[src/rtl/pll_reset_pkg.sv]
// Shared types and constants for the PLL lock reset sequencer.
// Holds the sequencer state encoding, the loss counter width and a small sizing helper.
package pll_reset_pkg;

    localparam int LOSS_COUNT_W = 8;

    typedef enum logic [2:0] {
        WAIT_LOCK,
        STABLE,
        REL_SDRAM,
        WAIT_SDRAM,
        REL_DECODE,
        RUN
    } seq_state_t;

    function automatic int max_int(input int a, input int b);
        return (a > b) ? a : b;
    endfunction

endpackage

[src/rtl/sync_ff.sv]
// Multi-flop synchronizer that brings an asynchronous level into the local clock domain.
// Flops clear to 0 on the asynchronous active-low reset.
module sync_ff #(
    parameter int SYNC_STAGES = 2
) (
    input  logic clk,
    input  logic rst_n,
    input  logic d,
    output logic q
);

    logic [SYNC_STAGES-1:0] sync_q;
    logic [SYNC_STAGES-1:0] sync_d;

    always_comb begin
        sync_d = {sync_q[SYNC_STAGES-2:0], d};
    end

    always_ff @(posedge clk or negedge rst_n) begin
        if (!rst_n) begin
            sync_q <= '0;
        end else begin
            sync_q <= sync_d;
        end
    end

    assign q = sync_q[SYNC_STAGES-1];

endmodule

[src/rtl/pll_lock_reset_sequencer.sv]
// Releases SDRAM, decode and CPU resets in order once the PLL lock has been stable long enough.
// Define LOCK_LOSS_COUNTER_EN to build the saturating lock-loss counter; otherwise loss_count is tied to 0.
module pll_lock_reset_sequencer
    import pll_reset_pkg::*;
#(
    parameter int SYNC_STAGES    = 2,
    parameter int STABLE_CYCLES  = 1024,
    parameter int STAGGER_CYCLES = 16
) (
    input  logic                    clkSYSTEM,
    input  logic                    resetn,
    input  logic                    locked,
    input  logic                    sdram_ready,
    output logic                    rst_sdram_n,
    output logic                    rst_decode_n,
    output logic                    rst_cpu_n,
    output logic                    ready,
    output logic                    lock_lost,
    output logic [LOSS_COUNT_W-1:0] loss_count
);

    localparam int CNT_W = $clog2(max_int(STABLE_CYCLES, STAGGER_CYCLES)) + 1;
    localparam logic [CNT_W-1:0] STABLE_LAST  = CNT_W'(STABLE_CYCLES - 1);
    localparam logic [CNT_W-1:0] STAGGER_LAST = CNT_W'(STAGGER_CYCLES);

    logic       lock_s;
    seq_state_t state_q, state_d;
    logic [CNT_W-1:0] cnt_q, cnt_d;
    logic rst_sdram_n_q, rst_sdram_n_d;
    logic rst_decode_n_q, rst_decode_n_d;
    logic rst_cpu_n_q, rst_cpu_n_d;
    logic ready_q, ready_d;
    logic lock_lost_q, lock_lost_d;

    sync_ff #(
        .SYNC_STAGES(SYNC_STAGES)
    ) u_sync (
        .clk  (clkSYSTEM),
        .rst_n(resetn),
        .d    (locked),
        .q    (lock_s)
    );

    always_ff @(posedge clkSYSTEM or negedge resetn) begin
        if (!resetn) begin
            state_q <= WAIT_LOCK;
            cnt_q   <= '0;
        end else begin
            state_q <= state_d;
            cnt_q   <= cnt_d;
        end
    end

    // A lost lock overrides every other transition, including terminal counts.
    always_comb begin
        state_d = state_q;
        cnt_d   = cnt_q;
        if (state_q != WAIT_LOCK && !lock_s) begin
            state_d = WAIT_LOCK;
            cnt_d   = '0;
        end else begin
            case (state_q)
                WAIT_LOCK: begin
                    if (lock_s) begin
                        state_d = STABLE;
                        cnt_d   = '0;
                    end
                end
                STABLE: begin
                    if (cnt_q == STABLE_LAST) begin
                        state_d = REL_SDRAM;
                    end else begin
                        cnt_d = cnt_q + 1'b1;
                    end
                end
                REL_SDRAM: begin
                    state_d = WAIT_SDRAM;
                end
                WAIT_SDRAM: begin
                    if (sdram_ready) begin
                        state_d = REL_DECODE;
                        cnt_d   = '0;
                    end
                end
                REL_DECODE: begin
                    if (cnt_q == STAGGER_LAST) begin
                        state_d = RUN;
                    end else begin
                        cnt_d = cnt_q + 1'b1;
                    end
                end
                RUN: begin
                    state_d = RUN;
                end
                default: begin
                    state_d = WAIT_LOCK;
                    cnt_d   = '0;
                end
            endcase
        end
    end

    // Gating with lock_s pulls every reset low on the same edge the FSM falls back.
    always_comb begin
        rst_sdram_n_d  = lock_s && (state_q inside {REL_SDRAM, WAIT_SDRAM, REL_DECODE, RUN});
        rst_decode_n_d = lock_s && (state_q inside {REL_DECODE, RUN});
        rst_cpu_n_d    = lock_s && (state_q == RUN);
        ready_d        = lock_s && (state_q == RUN);
        lock_lost_d    = !lock_s && (state_q != WAIT_LOCK);
    end

    always_ff @(posedge clkSYSTEM or negedge resetn) begin
        if (!resetn) begin
            rst_sdram_n_q  <= 1'b0;
            rst_decode_n_q <= 1'b0;
            rst_cpu_n_q    <= 1'b0;
            ready_q        <= 1'b0;
            lock_lost_q    <= 1'b0;
        end else begin
            rst_sdram_n_q  <= rst_sdram_n_d;
            rst_decode_n_q <= rst_decode_n_d;
            rst_cpu_n_q    <= rst_cpu_n_d;
            ready_q        <= ready_d;
            lock_lost_q    <= lock_lost_d;
        end
    end

    assign rst_sdram_n  = rst_sdram_n_q;
    assign rst_decode_n = rst_decode_n_q;
    assign rst_cpu_n    = rst_cpu_n_q;
    assign ready        = ready_q;
    assign lock_lost    = lock_lost_q;

`ifdef LOCK_LOSS_COUNTER_EN
    logic [LOSS_COUNT_W-1:0] loss_count_q, loss_count_d;

    always_comb begin
        loss_count_d = loss_count_q;
        if (lock_lost_d && (loss_count_q != '1)) begin
            loss_count_d = loss_count_q + LOSS_COUNT_W'(1);
        end
    end

    always_ff @(posedge clkSYSTEM or negedge resetn) begin
        if (!resetn) begin
            loss_count_q <= '0;
        end else begin
            loss_count_q <= loss_count_d;
        end
    end

    assign loss_count = loss_count_q;
`else
    assign loss_count = '0;
`endif

endmodule

[config.mk]
export PLATFORM = ihp-sg13g2
export DESIGN_NAME = pll_lock_reset_sequencer
export DESIGN_NICKNAME = d
export VERILOG_FILES = /design/src/rtl/pll_reset_pkg.sv /design/src/rtl/sync_ff.sv /design/src/rtl/pll_lock_reset_sequencer.sv
export SDC_FILE = /design/constraint.sdc
export NUM_CORES = 1
export LEC_CHECK = 0
export ABC_AREA = 1
export BUFFER_PORTS_ARGS = -buffer_cell sg13g2_buf_2
export CAP_MARGIN = 25
export CORE_AREA = 30 30 93 96
export CTS_BUF_LIST = sg13g2_buf_4 sg13g2_buf_8 sg13g2_buf_16
export DETAILED_ROUTE_END_ITERATION = 6
export DIE_AREA = 0 0 123 126
export GPL_ROUTABILITY_DRIVEN = 0
export PLACE_DENSITY = 0.74
export SLEW_MARGIN = 20
export SYNTH_ARGS = -nofsm -noshare
export SYNTH_HDL_FRONTEND = slang
export SYNTH_HIERARCHICAL = 1
export SYNTH_SLANG_ARGS = --single-unit
[constraint.sdc]
create_clock -name clkSYSTEM -period 2.2 [get_ports clkSYSTEM]
set_clock_uncertainty 0.15 [all_clocks]
set_input_delay 0.33 -clock clkSYSTEM [delete_from_list [all_inputs] [get_ports clkSYSTEM]]
set_output_delay 0.33 -clock clkSYSTEM [all_outputs]
set_load 0.02 [all_outputs]
Word-level counts from Yosys, hierarchy flattened
Index checks and enable logic that the tools add are counted.

word-level totals
  flip-flop bits (word level) = 20
  bits in latches = 0
  RAM bits = 0
  bits in read-only memories = 0
  logic and storage cells = 46
  memories = 0

cells by class
  $add $sub $neg = 1
  multiply operators = 0
  div/mod/pow operators = 0
  magnitude comparators = 0
  equality and inequality tests = 14
  shifts and indexed selects = 0
  mux-type cells = 12
  bitwise logic cells = 0
  reductions and logical operators = 12

operator list
  cell                     number
  $mux W11                 5
  $pmux W11 S5             1
  $pmux W3 S6              1
  $mux W3                  5
  $ne A3 B3 Y1 const B     5
  $add A11 B1 Y11 const B  1
  $eq A11 B10 Y1 const B   1
  $eq A11 B5 Y1 const B    1
  $eq A3 B2 Y1 const B     2
  $eq A3 B3 Y1 const B     2
  $reduce_and A5 Y1        1
  $logic_and A1 B1 Y1      4
  $reduce_and A4 Y1        1
  $reduce_bool A4 Y1       1
  $eq A3 B1 Y1 const B     1
  $logic_not A3 Y1         1
  $ne A3 B2 Y1 const B     1
  $reduce_bool A3 Y1       1
  $ne A2 B1 Y1 const B     1
  $reduce_bool A2 Y1       1
  $reduce_or A2 Y1         1
  $logic_not A1 Y1         1

Logic depth before layout (Yosys ltp)
Gate-level depths: netlist (run 1).

  depth after elaboration = 4
  gate-level depth with buffers = 9

Hierarchy
The synthesis (run 1) kept the hierarchy.

by module, submodules not included
  module                    times used  cells each  area an instance (µm²)  seq. area each (µm²)
  pll_lock_reset_sequencer  1           145         1912.3                  881.8
  sync_ff                   1           2           98.0                    98.0

Worst setup path before layout (run 1)
Ideal clock, no wire load.

  path kind = register -> register
  start = register cnt_q[0]
  end = register state_q[0]
  arrival time = 1.047 ns
  data required time = 1.931 ns
  setup slack = 0.884 ns
  cell stages (with the launch flop) = 10
  buffers on the path = 0
  path through = dfrbpq_1 > nand2_2 > nor3_2 > nand4_1 > nor3_2 > nand3_1 > nand2_1 > nand2_2 > nor2_1 > nor2_1

on the way
  cells in the longest elaborated chain, start to end = 3
  elaborated cells on any way between the ends = 5
  classes of those cells = eq/ne: 4; reduce/logical: 1

RTL lines
  element                                          RTL line                                                        RTL
  start, declared                                  pll_lock_reset_sequencer.sv:28                                  logic [CNT_W-1:0] cnt_q, cnt_d;
  start signal, assigned                           pll_lock_reset_sequencer.sv:50                                  cnt_q <= cnt_d;
  $eq A11 B5 Y1 or $eq A11 B10 Y1 (tied branches)  pll_lock_reset_sequencer.sv:86, pll_lock_reset_sequencer.sv:70
  $ne A3 B3 Y1 (no source line)                    -
  $reduce_and A4 Y1 (no source line) *             -
  end signal, assigned                             pll_lock_reset_sequencer.sv:49                                  state_q <= state_d;
  end, declared                                    pll_lock_reset_sequencer.sv:27                                  seq_state_t state_q, state_d;

Every way passes the cells marked *; elsewhere a longest branch is shown, timed or not.
A chain may end at the register's enable or synchronous reset.

Final worst setup path (run 1)
  start = register cnt_q[1]
  end = register cnt_q[2]

on the way
  cells in the longest elaborated chain, start to end = 4
  elaborated cells on any way between the ends = 10
  classes of those cells = add/sub: 1; eq/ne: 4; mux: 4; reduce/logical: 1

RTL lines
  element                      RTL line                                                        RTL
  $add A11 B1 Y11              pll_lock_reset_sequencer.sv:73, pll_lock_reset_sequencer.sv:89
  $mux W11 (on tied branches)  pll_lock_reset_sequencer.sv:70, pll_lock_reset_sequencer.sv:86
  $pmux W11 S5                 pll_lock_reset_sequencer.sv:62                                  case (state_q)
  $mux W11                     pll_lock_reset_sequencer.sv:58                                  if (state_q != WAIT_LOCK && !lock_s) begin

Parallel ways exist; a longest one is shown, timed or not. The select of a mux whose other input is x is not followed.

==> run metrics, run 1 <==
CP max FO 8; Post-DRT Antenna Nets 0; Distinct cells, synth 22; Net Switching 0.0002274 W; Synth Warn # 4; die width 123 um; overall power 0.0009347 W; max cap viols 0; sequential area share after synthesis 48.74%; worst min-delay path class reg2reg; max-fanout violation count 0; Avg Cell Area, Syn 13.68 um2; proportion of layout cells with a drive suffix above 1 11.88%; final setup vio count 0; via count around 1,000; critical path required time 2.11 ns; Max-slew headroom a little over four fifths; Clock transition at path regs about 0.04 ns; placed cell areas 2076 um2; status complete, no violations; DRC viols 0; Static Leak 124.0 nW; Core ar. 4010 um2; Pre-antenna DRT Iters 4; Top Family by Delay on Critical Path simple AND/OR/NAND/NOR gates; post-route minimum period between 1.5 and 2 ns; Area Growth Syn to Fin 6.859%; Post-Synthesis Cells 147; hold path startpoint u_sync/sync_q[0]$_DFF_PN0_; port bufs 8; Wirelength per Cell 21.58 um; Starting Density 50.14%; WP buf/inv 1; Worst setup EP type flip-flop; Worst Slack Setup Final 0.5633 ns; clk sinks 20; Clock Path Buffers 2; RSZ-0062 raised after global routing false; vias in the first global route between 900 and 1,000; Reg2Reg Setup Slack roughly 0.56 ns; Comb power frac 20.7%; setup bufs post-CTS 0; final layout net count 166; hold path depth 0; Setup CP Type reg2reg; Tapcell Cnt 0; drt via density 6.138; CP cell instances nand2_2 -> nor3_2 -> nand4_1 -> nor3_2 -> nand4_1 -> nand2_1 -> buf_1 -> nand2_1 -> nand2_1; crit path launch type flip-flop; maximum VDD drop between 3 and 4 mV; Worst-Skew Late Latency 0.18 ns; Post-CTS Hold Buffers 0; Die Height 126 um; Internal Pwr Total 0.0007072 W; mapped cell area 2010 um2; worst hold slack 0.04546 ns; worst r2r src cnt_q[1]$_DFFE_PN0P_; clock group share of total power about 17%; CP max stage delay roughly 0.22 ns; DRT Wirelength 3453 um; hold endpoint u_sync/sync_q[1]$_DFF_PN0_; final hold viol count 0; GR Util All Layers 3.202%; Worst Setup SP cnt_q[1]$_DFFE_PN0P_; CTS tree built; Synth Register Bits 20; worst slack, placed 0.5845 ns; PwrDens approximately 440 nW/um2; post-route cell area 2148 um2; FF-to-FF path depth 9; 1st-iter DRT viols 93; GR Overflow Total 0; H-tree depth 2; FP Rows 17; TritonCTS buffer count 5; Die ar. 15,500 um2; FMAX approximately 0.61 GHz; num ports 17; hpwl dp 2800 um; initial antenna violation count 0; CTS Root Cell buf_4; switching share of power 24.33%; first-pass GRT wire length between 5000 and 6000 um; Tcrit/Tclk final 74.40%; arrival time at the worst endpoint between 1.5 and 2 ns; ANT cells 0; largest net degree at the start of global routing 9; sequential share of power between 60% and 70%; crit path max-delay cell type nand4_1; reg-to-reg endpoint cnt_q[2]$_DFFE_PN0P_; critical path's most frequent cell nand2_1; post-CTS sizing 0; max-slew violations 0; actual slew at the worst max-slew pin 0.3917 ns; setup TNS 0 ns
## area by class of cell
| type | instances | area [um2] |
|---|---|---|
| Clock buffer | 5 | 72.58 |
| Tie cell | 8 | 58.06 |
| Timing Repair Buffer | 11 | 94.35 |
| Inverter | 16 | 88.91 |
| Sequential cell | 20 | 979.8 |
| Fill cell | 232 | 1862 |
| Multi-Input combinational cell | 100 | 854.6 |
## how the worst max path moves through the flow
stage,slack [ns],end,cells after the start
after CTS,0.57,cnt_q[2]$_DFFE_PN0P_,9
after global routing,0.40,cnt_q[2]$_DFFE_PN0P_,9
final,0.56,cnt_q[2]$_DFFE_PN0P_,9
after global placement,0.63,cnt_q[4]$_DFFE_PN0P_,9
after detailed placement,0.58,cnt_q[2]$_DFFE_PN0P_,9
after floorplan,0.88,state_q[0]$_DFFE_PN0P_,9
## Yosys cell counts, drive strengths merged
cell type	n	area [um2]
dfrbpq	20	979.8
a21oi	8	72.58
buf	10	79.83
nand3	10	90.72
nand4	3	32.66
a22oi	1	10.85
nand2b	2	18.14
nor2b	2	18.14
nor3	10	105.2
o21ai	2	18.14
nor2	14	101.6
nand3b	1	12.70
nand2	41	304.8
nor4	3	32.66
tielo	1	7.258
inv	16	88.91
a21o	2	25.40
or2	1	10.89
## power groups by stage
stage | sequential [W] | clock (W) | combinational [W]
finish | 0.000585 | 0.000156 | 0.000194
global route | 0.000590 | 0.000172 | 0.000219
CTS | 0.000585 | 0.000161 | 0.000193
detailed placement | 0.000590 | 0 | 0.000192
global placement | 0.000588 | 0 | 0.000184
floorplan | 0.000592 | 0 | 0.000140
## state kept, by name, summed over array words and instances, names as in the netlist
signal and cells:
rst_decode_n 1, ready 1, rst_sdram_n 1, lock_lost 1, u_sync/sync_q 2, cnt_q 11
state_q 3
## placed cells by master (no fill, tap or decap), types with 2 or more instances in the layout
cell	n
nor3_2	2
a21oi_1	8
tielo	8
nand4_1	3
buf_4	5
nand2_2	2
dfrbpq_1	20
nor3_1	8
buf_1	3
nand2b_1	2
nand2_1	39
inv_1	15
nor4_1	3
o21ai_1	2
nand3_1	10
buf_2	8
nor2_1	14
a21o_1	2
nor2b_1	2
## per-stage QoR
step                      util, %  cells
after floorplan                 -    154
after global placement      51.76    155
after detailed placement    51.76    155
after CTS                   53.57    160
after global routing        53.57    160
final                       53.57    160
## routing by layer
metal | part of all wire [%] | wire length [um] | up-vias | global-route usage, %
Metal5 | 0 | 0 | - | 0
Metal2 | 48 | 1673 | 435 | 8.515
Metal3 | 45 | 1569 | 45 | 4.773
Metal1 | - | - | 502 | -
Metal4 | 6.1 | 210 | 0 | 0
## cell families after synthesis
| group | count (synthesis) | synth area share (%) |
|---|---|---|
| flip-flops | 20 | 48.74 |
| other | 1 | 0.3610 |
| buffers and inverters | 26 | 8.394 |
| AO/OA/AOI/OAI | 13 | 6.316 |
| AND/OR/NAND/NOR | 87 | 36.19 |
Power figures use the tool's default switching activity.
==> run 2: changes to the inputs <==
Settings changed: CORE_AREA 30 30 93 96 to not set, CORE_MARGIN set to 30, CORE_UTILIZATION set to 51, DIE_AREA 0 0 123 126 to not set, PLACE_DENSITY 0.74 to 0.77.
Clock period 2.2 ns to 1.5 ns, I/O delays scaled along.
==> run metrics, run 2 (synthesized netlist as in run 1, its figures left out) <==
status complete, no violations; crit path launch type flip-flop; worst min-delay path class reg2reg; die width 122.8 um (-0.17%); busiest grt layer Metal2; hpwl dp 2596 um (-7.3%); CTS Root Cell buf_4; final non-filler cell total 169 (+5.6%); Die ar. 15,080 um2 (-2.7%); FP Rows 16 (-1); Clock Path Buffers 2 (unchanged); Static Leak 103.7 nW (-16%); worst slack, placed 0.1077 ns (-0.4767 ns); Wirelength per Cell 19.73 um (-8.6%); post-route minimum period 1.445 ns (-0.1921 ns); Die Height 122.8 um (-2.6%); CTS tree built; Setup CP Type reg2reg; vias in the first global route 930 (-0.43%); arrival time at the worst endpoint 1.36 ns (-0.19 ns); CP max FO 4 (-4); max cap viols 0 (unchanged); first-pass GRT wire length 5198 um (-6.8%); final hold viol count 0 (unchanged); Tcrit/Tclk final 96.31% (+22 points); GR Overflow Total 0 (unchanged); Core ar. 3774 um2 (-5.9%); Max-slew headroom 91.95% (+7.6 points); FMAX 0.6922 GHz (+13%); DRC viols 0 (unchanged); initial antenna violation count 0 (unchanged); 1st-iter DRT viols 32 (-66%); Pre-antenna DRT Iters 4 (unchanged); proportion of layout cells with a drive suffix above 1 14.79% (+2.9 points); max reg flops 11 (unchanged); commonest non-fill, non-tap cells in the layout 38 x nand2_1, 18 x dfrbpq_1, 15 x inv_1, 13 x nor2_1; Starting Density 53.27% (+3.1 points); Clock transition at path regs 0.04 ns (about the same); Reg2Reg Setup Slack 0.06 ns (-0.51 ns); Area Growth Syn to Fin 12.18%; H-tree depth 2 (unchanged); Metal4 Use GR 0% (unchanged); final setup vio count 0 (unchanged); clk sinks 20 (unchanged); Metal3 global-route usage 5.174% (+0.40 points); GR Util All Layers 3.067% (-0.14 points); final layout net count 175 (+5.4%); max-slew violations 0 (unchanged); drt via density 5.663 (-7.7%); TritonCTS buffer count 5 (unchanged); Metal2 Use GR 7.328% (-1.2 points); Biggest register cnt_q; actual slew at the worst max-slew pin 0.2019 ns (-0.1898 ns); PwrDens 622.1 nW/um2 (+43%); Routed Metal4 length 98 um (-53%); DRT Wirelength 3335 um (-3.4%); port bufs 8 (unchanged); Placed Cells incl. Taps 157 (+1.3%); worst hold slack 0.04836 ns (+0.002899 ns); Tapcell Cnt 0 (unchanged); Worst setup EP type flip-flop; num ports 17 (unchanged); largest net degree at the start of global routing 9 (unchanged); top flop regs cnt_q (11), state_q (3), u_sync/sync_q (2); critical path required time 1.42 ns (-0.69 ns); via count 957 (-2.5%); Worst-Skew Late Latency 0.19 ns (about the same); Metal3 wire len 1593 um (+1.5%); ANT cells 0 (unchanged); Core Util, Final 59.76% (+6.2 points); Post-DRT Antenna Nets 0 (unchanged); Worst Slack Setup Final 0.05535 ns (-0.5079 ns); max-fanout violation count 0 (unchanged); commonest non-fill, non-tap cell in the layout nand2_1; Metal2 WL 1643 um (-1.8%); maximum VDD drop 4.429 mV (+30%)
==> run 2: timing repair <==
item,4_1_cts,5_1_grt
endpoints found under the hold margin,1,0
endpoints found under the setup margin,0,11
gates resized for setup,0,5
setup buffers,0,6
hold buffers,1,0
==> run 2: per-stage QoR <==
stage                     TNS, ns  power, W  instance area, um2
after floorplan                 0  0.001074                2061
after detailed placement        0  0.001165                2107
after CTS                       0  0.001398                2195
after global placement          0  0.001157                2107
after global routing      -0.1889  0.001476                2255
final                           0  0.001403                2255
==> run 2: report_power, final <==
part           switching (W)  internal (W)  total, W
registers          0.0000398      0.000820  0.000859
logic               0.000191      0.000123  0.000313
clock network       0.000108      0.000122  0.000230
total               0.000339       0.00106   0.00140
==> run 2: worst max-delay path: stages (launching register included) <==
cell	delay, ns
dfrbpq_2	0.20
nand2_2	0.08
nor3_2	0.13
nand4_1	0.17
nor3_2	0.16
nand3_1	0.17
buf_1	0.11
a21oi_2	0.07
nand2_1	0.05
nand2_1	0.04
==> run 2: cell type report <==
cell class / count / area [um2]
Multi-Input combinational cell: 100 / 867.3
Sequential cell: 20 / 983.4
Clock buffer: 5 / 72.58
Fill cell: 211 / 1519
Inverter: 16 / 88.91
Tie cell: 8 / 58.06
Timing Repair Buffer: 20 / 185.1
==> run 2: metal layers <==
| metal | part of all wire [%] | up-vias |
|---|---|---|
| Metal5 | 0 | - |
| Metal4 | 2.9 | 0 |
| Metal3 | 48 | 23 |
| Metal2 | 49 | 416 |
| Metal1 | - | 518 |
==> run 2: worst paths after layout <==
| path | start | to | cells past startpoint |
|---|---|---|---|
| worst min-delay path | u_sync/sync_q[0]$_DFF_PN0_ | u_sync/sync_q[1]$_DFF_PN0_ | 0 |
| worst min register to register | u_sync/sync_q[0]$_DFF_PN0_ | u_sync/sync_q[1]$_DFF_PN0_ | 0 |
| min in group asynchronous | resetn | cnt_q[3]$_DFFE_PN0P_ | 1 |
| worst max register to register | cnt_q[0]$_DFFE_PN0P_ | cnt_q[10]$_DFFE_PN0P_ | 9 |
| worst max-delay path | cnt_q[0]$_DFFE_PN0P_ | cnt_q[10]$_DFFE_PN0P_ | 9 |
| max in group asynchronous | resetn | rst_sdram_n$_DFF_PN0_ | 2 |
==> run 3: changes to the inputs <==
Settings changed: RECOVER_POWER set to 25.
==> run metrics, run 3 (synthesized netlist as in run 1, its figures left out) <==
maximum VDD drop 4.429 mV (about the same); H-tree depth 2 (unchanged); Max-slew headroom 91.93% (about the same); Die Height 122.8 um (unchanged); CP max FO 4 (unchanged); Metal3 wire len 1591 um (-0.13%); final hold viol count 0 (unchanged); Metal2 WL 1645 um (+0.12%); clk sinks 20 (unchanged); crit path launch type flip-flop; max reg flops 11 (unchanged); 1st-iter DRT viols 32 (unchanged); Starting Density 53.27% (unchanged); Routed Metal4 length 98 um (unchanged); max cap viols 0 (unchanged); Core ar. 3774 um2 (unchanged); worst min-delay path class reg2reg; arrival time at the worst endpoint 1.36 ns (about the same); PwrDens 622.5 nW/um2 (about the same); status complete, no violations; Worst-Skew Late Latency 0.19 ns (about the same); Worst setup EP type flip-flop; proportion of layout cells with a drive suffix above 1 14.20% (-0.59 points); DRT Wirelength 3336 um (about the same); TritonCTS buffer count 5 (unchanged); GR Util All Layers 3.067% (unchanged); Clock Path Buffers 2 (unchanged); drt via density 5.657 (-0.10%); register area 983.4 um2 (unchanged); Placed Cells incl. Taps 157 (unchanged); CTS Root Cell buf_4; overall power 0.001403 W (about the same); Post-DRT Antenna Nets 0 (unchanged); CTS tree built; Setup CP Type reg2reg; Tcrit/Tclk final 96.31% (unchanged); Die ar. 15,080 um2 (unchanged); DRC viols 0 (unchanged); Core Util, Final 59.71% (about the same); fillers 212 (+0.47%); Pre-antenna DRT Iters 4 (unchanged); port bufs 8 (unchanged); actual slew at the worst max-slew pin 0.2023 ns (+0.0003829 ns); via count 956 (-0.10%); critical path required time 1.42 ns (about the same); commonest non-fill, non-tap cell in the layout nand2_1; Clock transition at path regs 0.04 ns (about the same); Biggest register cnt_q; GR Overflow Total 0 (unchanged); final non-filler cell total 169 (unchanged); Area Growth Syn to Fin 12.09% (about the same); FP Rows 16 (unchanged); max-fanout violation count 0 (unchanged); Wirelength per Cell 19.74 um (about the same); initial antenna violation count 0 (unchanged); Static Leak 103.6 nW (about the same); ANT cells 0 (unchanged); die width 122.8 um (unchanged); first-pass GRT wire length 5198 um (unchanged); vias in the first global route 930 (unchanged); final layout net count 175 (unchanged); commonest non-fill, non-tap cells in the layout 38 x nand2_1, 18 x dfrbpq_1, 15 x inv_1, 13 x nor2_1, 11 x buf_1; post-route minimum period 1.445 ns (unchanged); FMAX 0.6922 GHz (unchanged); max-slew violations 0 (unchanged); area of the multi-input gates 867.3 um2 (unchanged); largest net degree at the start of global routing 9 (unchanged); hpwl dp 2596 um (unchanged); top flop regs cnt_q (11), state_q (3), u_sync/sync_q (2); Tapcell Cnt 0 (unchanged); final setup vio count 0 (unchanged); num ports 17 (unchanged)
[run 3: area by class of cell]
| type | count | share of cell area [%] |
|---|---|---|
| Timing Repair Buffer | 20 | 8.132 |
| Tie cell | 8 | 2.576 |
| Multi-Input combinational cell | 100 | 38.49 |
| Clock buffer | 5 | 3.221 |
| Sequential cell | 20 | 43.64 |
| Inverter | 16 | 3.945 |
[run 3: worst max-delay path, cell delays in order, from the launching register on]
cell and delay [ns]:
dfrbpq_2 0.20, nand2_2 0.08, nor3_2 0.13, nand4_1 0.17, nor3_2 0.16, nand3_1 0.17, buf_1 0.11, a21oi_2 0.07
nand2_1 0.05, nand2_1 0.04
[run 3: where the power goes]
group,switching [W],total [W],internal [W]
Combinational,0.000191,0.000313,0.000122
Clock,0.000108,0.000230,0.000122
Sequential,0.0000398,0.000859,0.000820
[run 3: layer usage]
layer	vias up	global-route usage, %	share of wire, %
Metal5	-	0	0
Metal4	0	0	2.9
Metal3	23	5.174	48
Metal2	415	7.328	49
Metal1	518	-	-
[run 3: what timing repair did]
item,4_1_cts,5_1_grt
endpoints found under the setup margin,0,11
hold buffers,1,0
gates resized for setup,0,5
hold endpoints to repair,1,0
setup buffers,0,6
[run 3: path summary, 6_finish.rpt]
path / startpoint / endpoint / slack, ns / cells after the start
min in group asynchronous: resetn / cnt_q[3]$_DFFE_PN0P_ / 0.20 / 1
worst max-delay path: cnt_q[0]$_DFFE_PN0P_ / cnt_q[10]$_DFFE_PN0P_ / 0.06 / 9
worst min-delay path: u_sync/sync_q[0]$_DFF_PN0_ / u_sync/sync_q[1]$_DFF_PN0_ / 0.05 / 0
max in group asynchronous: resetn / rst_sdram_n$_DFF_PN0_ / 0.73 / 2
worst min register to register: u_sync/sync_q[0]$_DFF_PN0_ / u_sync/sync_q[1]$_DFF_PN0_ / 0.05 / 0
worst max register to register: cnt_q[0]$_DFFE_PN0P_ / cnt_q[10]$_DFFE_PN0P_ / 0.06 / 9
[run 3: metrics by stage]
stage          cell area [um2]  worst slack (ns)  setup TNS (ns)  hold slack [ns]
2_1_floorplan             2061            0.1840               0          0.03358
3_3_place_gp              2107            0.1348               0          0.03951
3_5_place_dp              2107            0.1077               0          0.04128
4_1_cts                   2195           0.08974               0          0.05192
5_1_grt                   2253          -0.03864         -0.1889          0.06012
6_report                  2253           0.05535               0          0.04836
